### config.mk
export PLATFORM = asap7
export DESIGN_NAME = bamf_run_monitor
export DESIGN_NICKNAME = d
export VERILOG_FILES = /design/src/rtl/bamf_run_monitor.sv
export SDC_FILE = /design/constraint.sdc
export NUM_CORES = 1
export LEC_CHECK = 0
export BUFFER_PORTS_ARGS = -buffer_cell BUFx4_ASAP7_75t_R
export CAP_MARGIN = 20
export CORE_ASPECT_RATIO = 1.4
export CORE_MARGIN = 2.5
export CORE_UTILIZATION = 60
export CORNER = BC
export CTS_BUF_LIST = BUFx8_ASAP7_75t_R
export CTS_CLUSTER_SIZE = 40
export DETAILED_ROUTE_END_ITERATION = 6
export PLACE_DENSITY = 0.92
export REMOVE_ABC_BUFFERS = 1
export SKIP_CTS_REPAIR_TIMING = 1
export SLEW_MARGIN = 15
export SYNTH_ARGS = -nofsm -noshare
export SYNTH_HDL_FRONTEND = slang
export SYNTH_SLANG_ARGS = --single-unit
### constraint.sdc
# times in ps, capacitances in fF
create_clock -name clk -period 375 [get_ports clk]
set_clock_uncertainty 5 [all_clocks]
set_input_delay 18.75 -clock clk [delete_from_list [all_inputs] [get_ports clk]]
set_output_delay 18.75 -clock clk [all_outputs]
set_load 2 [all_outputs]
### src/rtl/bamf_run_monitor.sv
// ---------------------------------------------------------------------------
// bamf_run_monitor
//
// Run controller and cycle counter wrapped around the BAMF datapath. Operands
// are queued in a small FIFO. Each one is popped onto the datapath inport.
// The processor is then restarted and released, and the monitor counts clock
// cycles until the datapath reports a write to its outport. The captured
// value, the cycle count and a timeout flag come back through a ready/valid
// result port.
//
// Ports
//   clk            system clock, rising edge
//   reset_n        asynchronous active-low reset
//   op_valid/op_ready/op_data
//                  operand input handshake (op_ready = FIFO not full)
//   cpu_inport     operand presented to the datapath inport
//   cpu_restart    one-cycle pulse that resets datapath PC and state
//   cpu_run        high while the datapath may execute
//   cpu_out_valid  datapath wrote its outport this cycle
//   cpu_outport    datapath outport value
//   res_valid/res_ready
//                  result handshake
//   res_data       captured outport value (0 on timeout)
//   res_cycles     run cycles consumed
//   res_timeout    run ended by the MAX_CYCLES bound
//   busy           not idle, or operands still queued
// ---------------------------------------------------------------------------
module bamf_run_monitor #(
    parameter int DATA_W     = 16,
    parameter int CNT_W      = 32,
    parameter int DEPTH      = 4,
    parameter int MAX_CYCLES = 1000000
) (
    input  logic              clk,
    input  logic              reset_n,
    input  logic              op_valid,
    output logic              op_ready,
    input  logic [DATA_W-1:0] op_data,
    output logic [DATA_W-1:0] cpu_inport,
    output logic              cpu_restart,
    output logic              cpu_run,
    input  logic              cpu_out_valid,
    input  logic [DATA_W-1:0] cpu_outport,
    output logic              res_valid,
    input  logic              res_ready,
    output logic [DATA_W-1:0] res_data,
    output logic [CNT_W-1:0]  res_cycles,
    output logic              res_timeout,
    output logic              busy
);

    localparam int PTR_W = (DEPTH > 1) ? $clog2(DEPTH) : 1;

    localparam logic [PTR_W:0]   DEPTH_CNT = (PTR_W + 1)'(DEPTH);
    localparam logic [CNT_W-1:0] MAX_CNT   = CNT_W'(MAX_CYCLES);

    localparam logic [1:0] IDLE  = 2'd0;
    localparam logic [1:0] START = 2'd1;
    localparam logic [1:0] RUN   = 2'd2;
    localparam logic [1:0] DONE  = 2'd3;

    logic [DATA_W-1:0] fifo_mem [DEPTH];
    logic [PTR_W-1:0]  wr_ptr;
    logic [PTR_W-1:0]  rd_ptr;
    logic [PTR_W:0]    fifo_count;
    logic [1:0]        state;
    logic [CNT_W-1:0]  run_count;
    logic [CNT_W-1:0]  count_next;
    logic              push;
    logic              pop;

    // op_ready comes from the registered count only, so a pop in IDLE does
    // not open a slot for a push in the same cycle.
    assign op_ready   = (fifo_count != DEPTH_CNT);
    assign push       = op_valid && op_ready;
    assign pop        = (state == IDLE) && (fifo_count != '0);
    assign count_next = run_count + CNT_W'(1);

    // Control outputs are decodes of the state register and FIFO count, so
    // none of them has a combinational path from an input.
    assign cpu_restart = (state == START);
    assign cpu_run     = (state == RUN);
    assign res_valid   = (state == DONE);
    assign busy        = (state != IDLE) || (fifo_count != '0);

    // Operand storage: no reset needed, the count decides what is valid.
    always_ff @(posedge clk) begin
        if (push) begin
            fifo_mem[wr_ptr] <= op_data;
        end
    end

    // FIFO pointers and occupancy. DEPTH is a power of two, so the
    // pointers wrap on their own.
    always_ff @(posedge clk or negedge reset_n) begin
        if (!reset_n) begin
            wr_ptr     <= '0;
            rd_ptr     <= '0;
            fifo_count <= '0;
        end else begin
            if (push) begin
                wr_ptr <= wr_ptr + PTR_W'(1);
            end
            if (pop) begin
                rd_ptr <= rd_ptr + PTR_W'(1);
            end
            case ({push, pop})
                2'b10:   fifo_count <= fifo_count + (PTR_W + 1)'(1);
                2'b01:   fifo_count <= fifo_count - (PTR_W + 1)'(1);
                default: fifo_count <= fifo_count;
            endcase
        end
    end

    // Run sequencer. IDLE pops an operand, START restarts the datapath and
    // clears the counter, and RUN counts until an outport write or the cycle
    // bound. DONE holds the result until the consumer takes it. A valid
    // outport write in the bounding cycle takes priority over the timeout.
    always_ff @(posedge clk or negedge reset_n) begin
        if (!reset_n) begin
            state       <= IDLE;
            run_count   <= '0;
            cpu_inport  <= '0;
            res_data    <= '0;
            res_cycles  <= '0;
            res_timeout <= 1'b0;
        end else begin
            case (state)
                IDLE: begin
                    if (pop) begin
                        cpu_inport <= fifo_mem[rd_ptr];
                        state      <= START;
                    end
                end
                START: begin
                    run_count <= '0;
                    state     <= RUN;
                end
                RUN: begin
                    run_count <= count_next;
                    if (cpu_out_valid) begin
                        res_data    <= cpu_outport;
                        res_cycles  <= count_next;
                        res_timeout <= 1'b0;
                        state       <= DONE;
                    end else if (count_next == MAX_CNT) begin
                        res_data    <= '0;
                        res_cycles  <= MAX_CNT;
                        res_timeout <= 1'b1;
                        state       <= DONE;
                    end
                end
                DONE: begin
                    if (res_ready) begin
                        state <= IDLE;
                    end
                end
                default: state <= IDLE;
            endcase
        end
    end

endmodule

==> results of run 1 <==
-- cell families after synthesis --
group / Yosys count / synth area share (%)
AOI/OAI and AO/OA: 217 / 20.5
xor gates and xnor gates: 24 / 3.35
buffers and inverters: 157 / 7.70
DFF: 170 / 50.6
other: 1 / 0.0376
and+or+nand+nor: 226 / 17.8
-- layer usage --
layer | up-vias | GRT usage [%]
M3 | 622 | 17.7
M4 | 73 | 3.37
M5 | 0 | 1.91
M7 | - | 0
M1 | 3158 | -
M2 | 4572 | 16.1
M6 | 0 | 0
-- worst max path at each step --
stage                  start              to  slack (ps)  cells past startpoint
5_1_grt         run_count[4]     res_data[9]           9                     10
3_5_place_dp   run_count[10]     res_data[9]          11                      9
3_3_place_gp    run_count[4]   res_cycles[3]          15                     10
2_1_floorplan   run_count[0]  res_cycles[12]         -30                      8
6_report        run_count[4]    res_data[15]          12                     10
4_1_cts         run_count[4]   res_cycles[3]           5                     10
-- critical path: cells and delay by family, from the launching register on --
kind | cells | cell delay [ps]
and+or+nand+nor | 5 | 179
AOI/OAI and AO/OA | 2 | 53
DFF | 1 | 45
buffers and inverters | 2 | 43
xor gates and xnor gates | 1 | 25
-- flip-flops by register name (all words and copies together), names as in the netlist --
signal,cells
cpu_inport,16
fifo_count,3
fifo_mem,64
rd_ptr,2
res_cycles,32
res_data,16
res_timeout,1
run_count,32
state,2
wr_ptr,2
-- stage by stage --
| step | instance area (µm²) | instances |
|---|---|---|
| after CTS | 141 | 1135 |
| after floorplan | 116 | 846 |
| after global placement | 134 | 1103 |
| final | 146 | 1204 |
| after detailed placement | 134 | 1103 |
| after global routing | 146 | 1204 |
-- cells in the final DEF, fill, tap and decap left out, types with 30 or more instances in the layout --
cell and count:
DFFASRHQNx1 106, TIEHIx1 106, BUFx4 106, INVx1 103, AO21x1 87, NOR2x1 80
BUFx2 68, DFFHQNx1 64, AO32x1 42, NAND2x1 35, BUFx3 30
-- cell type report --
type	count	area, µm²	area share [%]
inverter	103	4.51	3.09
timing repair buffer	206	18.7	12.8
clock buffer	17	2.97	2.04
clock inverter	15	4.17	2.86
tap	120	3.50	2.40
sequential	170	58.8	40.4
tie	106	4.64	3.18
multi-input combinational	467	48.4	33.2
-- power by group --
part	switching, mW	internal [mW]	leakage [nW]
logic	0.700	0.675	48.9
registers	0.172	0.997	21.3
clock network	0.332	0.256	4.58
==> out/qor.csv, run 1 <==
metric,value,unit
outcome,finished clean,
hpwl,1.71,mm
clock-root-buffer,BUFx8,
syn-cell-area,116,µm²
crit_type,register to register,
hold_ws,5.16,ps
start_kind,register,
ir_worst_vdd,7.43,mV
clk_latency,52,ps
m2Wirelength,783,µm
io-pin-count,107,
yosysTopAreaCell,DFFASRHQNx1,
syn_avg_cell_area,0.146,µm²
rsz0062_at_grt,no,
yosys.area.top_type_share,34.6,%
setup_violations,0,
synth_most_common_cell,DFFASRHQNx1,
tightestPinTransition,227,ps
cts.sinks,170,
synth-seq-cells,170,
routed_wl,2.50,mm
relSlewSlack,28.9,%
drc,0,
yosysWarnings,1,
finalWorstSetupSlack,12.1,ps
fin_util,76.8,%
critPathMostFrequentCell,OR5x1,
power.total,3.13,mW
dr.pass1.iters,4,
cp_max_fo,23,
fillCellCount,759,
r2r_cells,10,
h-tree-depth,4,
clk_pin_slew,22,ps
cp-end-kind,register,
synth_area_leaders,"DFFASRHQNx1 35%, DFFHQNx1 16%, AO21x1 6.5%, NOR2x1 6.0%, AO32x1 4.2%",
initial_core_util,61.2,%
cp_data_required_time,415,ps
grt_pass1_wl,3.81,mm
overflow,0,
holdPathStages,4,
pre_cts_slack,10.9,ps
cpPeakStageDelay,45,ps
io_buffers,106,
period_share,96.8,%
min_period,363,ps
ys_top_cells_by_count,"106 x DFFASRHQNx1, 103 x INVx1, 87 x AO21x1",
power.density_cell_area,21500,nW/µm²
drive_above_1_share,29.0,%
holdCritStartpoint,op_data[9],
fmax,2760,MHz
crit_slowest_cell,DFFASRHQNx1,
fin_tns_setup,0,ps
cts_max_path_buffers,2,
synth-main-ff-cell,DFFASRHQNx1,
holdPathEnd,fifo_mem[0][9],
first_global_vias,7366,
ant_nets,0,
hold_viol,0,
std_cell_rows,60,
wl_m4,295,µm
grt_max_degree,107,
finalNetCount,1108,
max_cap_violations,0,
die_height,21.5,µm
seq_area_frac_synth,50.6,%
cp.arrival,403,ps
synthesis.instances,795,
wire_per_inst,2.08,µm
grt_usage,8.07,%
vias,8425,
drt_iter0_markers,292,
maxSlewViolCount,0,
vias_per_cell,7.00,
cp_cell_sequence,OR5x1 -> BUFx3 -> OR4x1 -> XNOR2x1 -> OR5x1 -> OR5x1 -> OR4x1 -> OA31x2 -> BUFx6f -> AO32x1,
r2r_slack,12,ps
core_area,190,µm²
cts_tree,done,
syn_to_final_growth,25.4,%
async_reset_ff_share,62.4,%
die_w,16.8,µm
r2r_start,run_count[4],
synth_cell_types,38,
leakage,74.8,nW
cts_buffers,17,
wl_m3,1.35,mm
routabilityCongestion,0.537,
die_area,360,µm²
dr.max_layer_used,M5,
diodes,0,
worstReg2RegEnd,res_data[15],
hold_class,input port to register,
(Power assumes the default switching activity.)
==> run 2, diff against run 1 <==
--- a/config.mk
+++ b/config.mk
@@ -9,12 +9,12 @@
 export CAP_MARGIN = 20
 export CORE_ASPECT_RATIO = 1.4
 export CORE_MARGIN = 2.5
-export CORE_UTILIZATION = 60
+export CORE_UTILIZATION = 30
 export CORNER = BC
 export CTS_BUF_LIST = BUFx8_ASAP7_75t_R
 export CTS_CLUSTER_SIZE = 40
 export DETAILED_ROUTE_END_ITERATION = 6
-export PLACE_DENSITY = 0.92
+export PLACE_DENSITY = 0.58
 export REMOVE_ABC_BUFFERS = 1
 export SKIP_CTS_REPAIR_TIMING = 1
 export SLEW_MARGIN = 15
==> constraint.sdc (replaced) <==
# times in ps, capacitances in fF
create_clock -name clk -period 375 [get_ports clk]
set_clock_uncertainty 5 [all_clocks]
set_input_delay 56.25 -clock clk [delete_from_list [all_inputs] [get_ports clk]]
set_output_delay 56.25 -clock clk [all_outputs]
set_load 2 [all_outputs]
==> run 2 against run 1 <==
Compared with the run above: worst setup slack worse by 9.2 ps; global-route usage down 2.9 points; clock-buffer cell count up 2; non-clock buffer count down 70; via count down 7.1%; first-iteration DRC count down 51%; critical path type unchanged; total power down 3.4%.
==> out/qor.csv, run 2 (synthesized netlist as in run 1, its figures left out) <==
metric,value,unit,change
outcome,finished clean,,
initial_core_util,30.6,%,-31 points
regMostFlops,fifo_mem,,
grt_pass1_wl,4.02,mm,+5.5%
finalNetCount,1038,,-6.3%
worstReg2RegEnd,res_cycles[3],,
cp-endpoint,res_cycles[3],,
setup_violations,0,,unchanged
cts.sinks,170,,unchanged
hpwl,1.84,mm,+7.5%
leakage,70.9,nW,-5.2%
relSlewSlack,27.2,%,-1.8 points
top_regs,"fifo_mem: 64 flops, res_cycles: 32 flops, run_count: 32 flops",,
startpoint,run_count[13],,
vias_per_cell,6.61,,-5.6%
crit_slowest_cell,DFFASRHQNx1,,
cp_top_family,simple AND/OR/NAND/NOR gates,,
cp_cell_sequence,OR4x2 -> OR5x1 -> OA21x2 -> OR5x1 -> OR5x1 -> OR4x1 -> OA31x2 -> BUFx6f -> AO32x1,,
cts_tree,done,,
r2r_cells,9,,-1
drive_above_1_share,24.0,%,-5.0 points
tightestPinTransition,233,ps,+5.61 ps
crit_type,register to register,,
cp-end-kind,register,,
cp_max_fo,48,,+110%
fin_util,36.6,%,-40 points
clock-root-buffer,BUFx8,,
die_height,28.3,µm,+32%
cp.arrival,410,ps,+7 ps
start_kind,register,,
ant_nets,0,,unchanged
h-tree-depth,4,,unchanged
clk_pin_slew,17,ps,-5 ps
cpPeakStageDelay,46,ps,about the same
hold_ws,20.4,ps,+15.2 ps
min_period,372,ps,+9.17 ps
io-pin-count,107,,unchanged
cts_max_path_buffers,2,,unchanged
grt_max_degree,107,,unchanged
multi_input_area,48.4,µm²,about the same
largest_register_ffs,64,,unchanged
critPathMostFrequentCell,OR5x1,,
fillCellCount,1808,,+140%
hold_viol,0,,unchanged
maxSlewViolCount,0,,unchanged
io_buffers,106,,unchanged
fin_tns_setup,0,ps,unchanged
dr.pass1.iters,4,,unchanged
period_share,99.2,%,+2.4 points
overflow,0,,unchanged
vias,7825,,-7.1%
r2r_slack,3,ps,-9 ps
routabilityCongestion,0.561,,+4.5%
cp.depth,9,,-1
syn_to_final_growth,19.9,%,
die_area,612,µm²,+70%
r2r_start,run_count[13],,
ir_worst_vdd,7.52,mV,+1.1%
power.density_cell_area,21700,nW/µm²,+0.99%
placed_cells,1149,,+4.2%
cts_buffers,17,,unchanged
seq_area,58.8,µm²,unchanged
first_global_vias,7204,,-2.2%
drt_iter0_markers,142,,-51%
rsz0062_at_grt,no,,
fin_cells,1184,,-1.7%
core_area,380,µm²,+100%
clk_latency,50,ps,-2 ps
std_cell_rows,85,,+42%
cp_data_required_time,413,ps,-2 ps
die_w,21.6,µm,+29%
diodes,0,,unchanged
grt_usage,5.19,%,-2.9 points
max_cap_violations,0,,unchanged
routed_wl,2.63,mm,+5.2%
mostFrequentLayoutCells,"106 x DFFASRHQNx1, 106 x TIEHIx1, 106 x BUFx4",,
drc,0,,unchanged
crit_buf_inv,1,,-1
fmax,2690,MHz,-2.5%
hold_class,input port to register,,
wire_per_inst,2.22,µm,+7.0%
[run 2: cell types whose count changed in the layout (fill, tap and decap cells not counted), moves of 3 or more]
cell | previous run | this run
BUFx3 | 30 | 26
BUFx2 | 68 | 0
INVx4 | 1 | 4
CKINVDCx8 | 4 | 0
INVx3 | 0 | 3
CKINVDCx10 | 4 | 0
[run 2: final cells by class]
cell class / count / area share [%]
Sequential cell: 170 / 42.2
Multi-Input combinational cell: 467 / 34.8
Timing Repair Buffer: 136 / 9.81
Tap cell: 170 / 3.56
Tie cell: 106 / 3.33
Inverter: 103 / 3.23
Clock buffer: 19 / 2.39
Clock inverter: 13 / 0.711
[run 2: worst register-to-register path, stage delays in order, from the launching register on]
cell	delay [ps]
DFFASRHQNx1	46
OR4x2	44
OR5x1	43
OA21x2	21
OR5x1	32
OR5x1	36
OR4x1	35
OA31x2	21
BUFx6f	20
AO32x1	61
[run 2: per-stage QoR]
step	power [mW]	instance area [µm²]	setup slack [ps]
6_report	3.02	139	2.94
4_1_cts	3.06	139	14.6
2_1_floorplan	2.19	116	-29.7
3_5_place_dp	2.55	135	17.2
3_3_place_gp	2.55	135	20.0
5_1_grt	3.15	139	0.154
[run 2: report_power, final]
part | internal, mW | total [mW] | leakage, nW | switching [mW]
Sequential | 0.999 | 1.17 | 21.3 | 0.174
Clock | 0.246 | 0.507 | 3.58 | 0.261
Combinational | 0.659 | 1.34 | 46.0 | 0.686
[run 2: routing by layer]
metal,vias up,track usage (%),wire [µm]
M6,0,0,0
M5,0,1.38,71
M7,-,0,0
M4,65,2.37,279
M2,4373,11.3,1020
M3,369,10.3,1260
M1,3018,-,-
[run 2: worst min path at each step]
stage / startpoint / end / slack (ps) / cells after the start
global route: op_data[1] / fifo_mem[1][1] / 17 / 2
CTS: op_data[3] / fifo_mem[3][3] / 19 / 2
floorplan: res_timeout / res_timeout / 33 / 1
detailed placement: res_cycles[18] / res_cycles[18] / 36 / 1
global placement: res_cycles[18] / res_cycles[18] / 36 / 1
finish: op_data[11] / fifo_mem[2][11] / 20 / 2
==> run 3, diff against run 2 <==
--- a/config.mk
+++ b/config.mk
@@ -7,7 +7,6 @@
 export LEC_CHECK = 0
 export BUFFER_PORTS_ARGS = -buffer_cell BUFx4_ASAP7_75t_R
 export CAP_MARGIN = 20
-export CORE_ASPECT_RATIO = 1.4
 export CORE_MARGIN = 2.5
 export CORE_UTILIZATION = 30
 export CORNER = BC
==> run 3 against run 2 <==
Compared with the run above: worst setup slack better by 9.8 ps; worst hold slack better by 0.88 ps; non-clock buffer count down 3; clock power up 2%; sequential cell count unchanged; maximum frequency up 2.7%; total power up 0.23%; wire length up 1.2%; first-iteration DRC count up 7.7%; cell area down 0.82%; critical endpoint is now res_cycles[0].
==> out/qor.csv, run 3 (synthesized netlist as in run 1, its figures left out) <==
metric,value,unit,change
grt_max_degree,107,,unchanged
min_period,362,ps,-9.83 ps
maxSlewViolCount,0,,unchanged
core_area,381,µm²,+0.16%
fmax,2760,MHz,+2.7%
cts_tree,done,,
leakage,70.1,nW,-1.1%
cts_max_path_buffers,2,,unchanged
r2r_start,run_count[3],,
power_switching,1.11,mW,-0.85%
period_share,96.6,%,-2.6 points
fillCellCount,1795,,-0.72%
top_regs,"fifo_mem: 64 flops, res_cycles: 32 flops, run_count: 32 flops",,
vias_per_cell,6.88,,+4.1%
ir_worst_vdd,4.78,mV,-36%
cp.arrival,401,ps,-9 ps
r2r_slack,13,ps,+10 ps
initial_core_util,30.5,%,-0.048 points
p_int,1.92,mW,+0.86%
holdCritStartpoint,op_data[1],,
mostFrequentLayoutCells,"106 x INVx1, 106 x DFFASRHQNx1, 106 x TIEHIx1, 106 x BUFx4, 87 x AO21x1",,
hold_class,input port to register,,
io-pin-count,107,,unchanged
die_height,24.7,µm,-13%
cts.sinks,170,,unchanged
die_area,609,µm²,-0.45%
die_w,24.7,µm,+14%
syn_to_final_growth,18.9,%,
comb_power_share,44.5,%,about the same
worstReg2RegEnd,res_cycles[0],,
wire_per_inst,2.31,µm,+3.8%
diodes,0,,unchanged
io_buffers,106,,unchanged
h-tree-depth,4,,unchanged
clkPwrFrac,17.0,%,+0.2 points
setup_violations,0,,unchanged
seq_power_share,38.5,%,-0.3 points
hold_viol,0,,unchanged
hold_ws,21.2,ps,+0.885 ps
hpwl,1.82,mm,-0.70%
overflow,0,,unchanged
outcome,finished clean,,
finalNetCount,1035,,-0.29%
max_cap_violations,0,,unchanged
largest_register_ffs,64,,unchanged
clk_pin_slew,16,ps,-2 ps
routed_wl,2.67,mm,+1.2%
drive_above_1_share,23.4,%,-0.52 points
rsz0062_at_grt,no,,
grt_pass1_wl,4.07,mm,+1.3%
regMostFlops,fifo_mem,,
crit_type,register to register,,
grt_usage,5.27,%,+0.081 points
tightestPinTransition,223,ps,-10.0 ps
cp_data_required_time,414,ps,about the same
first_global_vias,7161,,-0.60%
power.total,3.03,mW,+0.23%
clock-root-buffer,BUFx8,,
routabilityCongestion,0.525,,-6.4%
dr.pass1.iters,4,,unchanged
drc,0,,unchanged
holdPathStages,2,,unchanged
drt_iter0_markers,153,,+7.7%
relSlewSlack,30.3,%,+3.1 points
cp-end-kind,register,,
cts_buffers,17,,unchanged
clk_latency,49,ps,about the same
vias,7950,,+1.6%
start_kind,register,,
holdPathEnd,fifo_mem[2][1],,
ant_nets,0,,unchanged
cp_max_fo,48,,unchanged
std_cell_rows,72,,-15%
power.density_cell_area,21900,nW/µm²,+1.1%
r2r_cells,10,,+1
p_sw_share,36.7,%,-0.40 points
run 3: cell types whose count changed in the layout (fill, tap and decap cells not counted), moves of 2 or more:
cell,delta
BUFx8,+2
BUFx6f,-3
INVx3,+2
INVx4,-2
run 3: worst max path at each step:
stage | startpoint | endpoint | slack, ps | depth (start not counted)
global route | run_count[3] | res_cycles[0] | 8 | 10
finish | run_count[3] | res_cycles[0] | 13 | 10
global placement | run_count[4] | res_cycles[1] | 24 | 10
floorplan | run_count[0] | res_cycles[12] | -30 | 8
CTS | run_count[3] | res_cycles[0] | 20 | 10
detailed placement | run_count[4] | res_cycles[1] | 22 | 10
run 3: layout make-up:
cell class / instances / area (µm²) / share of cell area [%]
tie: 106 / 4.64 / 3.35
tap: 144 / 4.20 / 3.04
multi-input combinational: 467 / 48.4 / 35.0
inverter: 103 / 4.51 / 3.26
sequential: 170 / 58.8 / 42.6
clock inverter: 11 / 0.729 / 0.527
timing repair buffer: 133 / 13.2 / 9.58
clock buffer: 21 / 3.67 / 2.66
run 3: layer usage:
layer  routed length (µm)  GRT usage [%]  vias to the layer above
M1                      -              -                     3013
M2                   1070           11.7                     4504
M3                   1260           10.0                      364
M4                    256           2.49                       69
M5                     80           1.60                        0
M6                      0              0                        0
M7                      0              0                        -
run 3: critical path: stages (launching register included):
cell	delay [ps]
DFFASRHQNx1	43
OR5x1	47
BUFx3	23
OR2x2	19
OR4x1	26
OR5x1	33
OR5x1	33
OR4x1	34
OA31x2	21
BUFx6f	21
AO32x1	35
run 3: power groups by stage:
stage / clock network [mW] / registers [mW] / logic, mW
2_1_floorplan: 0 / 1.21 / 0.973
3_3_place_gp: 0 / 1.18 / 1.36
3_5_place_dp: 0 / 1.18 / 1.37
4_1_cts: 0.527 / 1.17 / 1.37
5_1_grt: 0.546 / 1.18 / 1.43
6_report: 0.515 / 1.17 / 1.35
run 3: metrics by stage:
stage | worst slack [ps] | utilization (%) | cell area (µm²) | TNS, ps | cells
2_1_floorplan | -29.7 | - | 116 | -1228 | 846
3_3_place_gp | 23.5 | 35.1 | 134 | 0 | 1123
3_5_place_dp | 22.2 | 35.1 | 134 | 0 | 1123
4_1_cts | 20.1 | 36.3 | 138 | 0 | 1155
5_1_grt | 7.55 | 36.3 | 138 | 0 | 1155
6_report | 12.8 | 36.3 | 138 | 0 | 1155
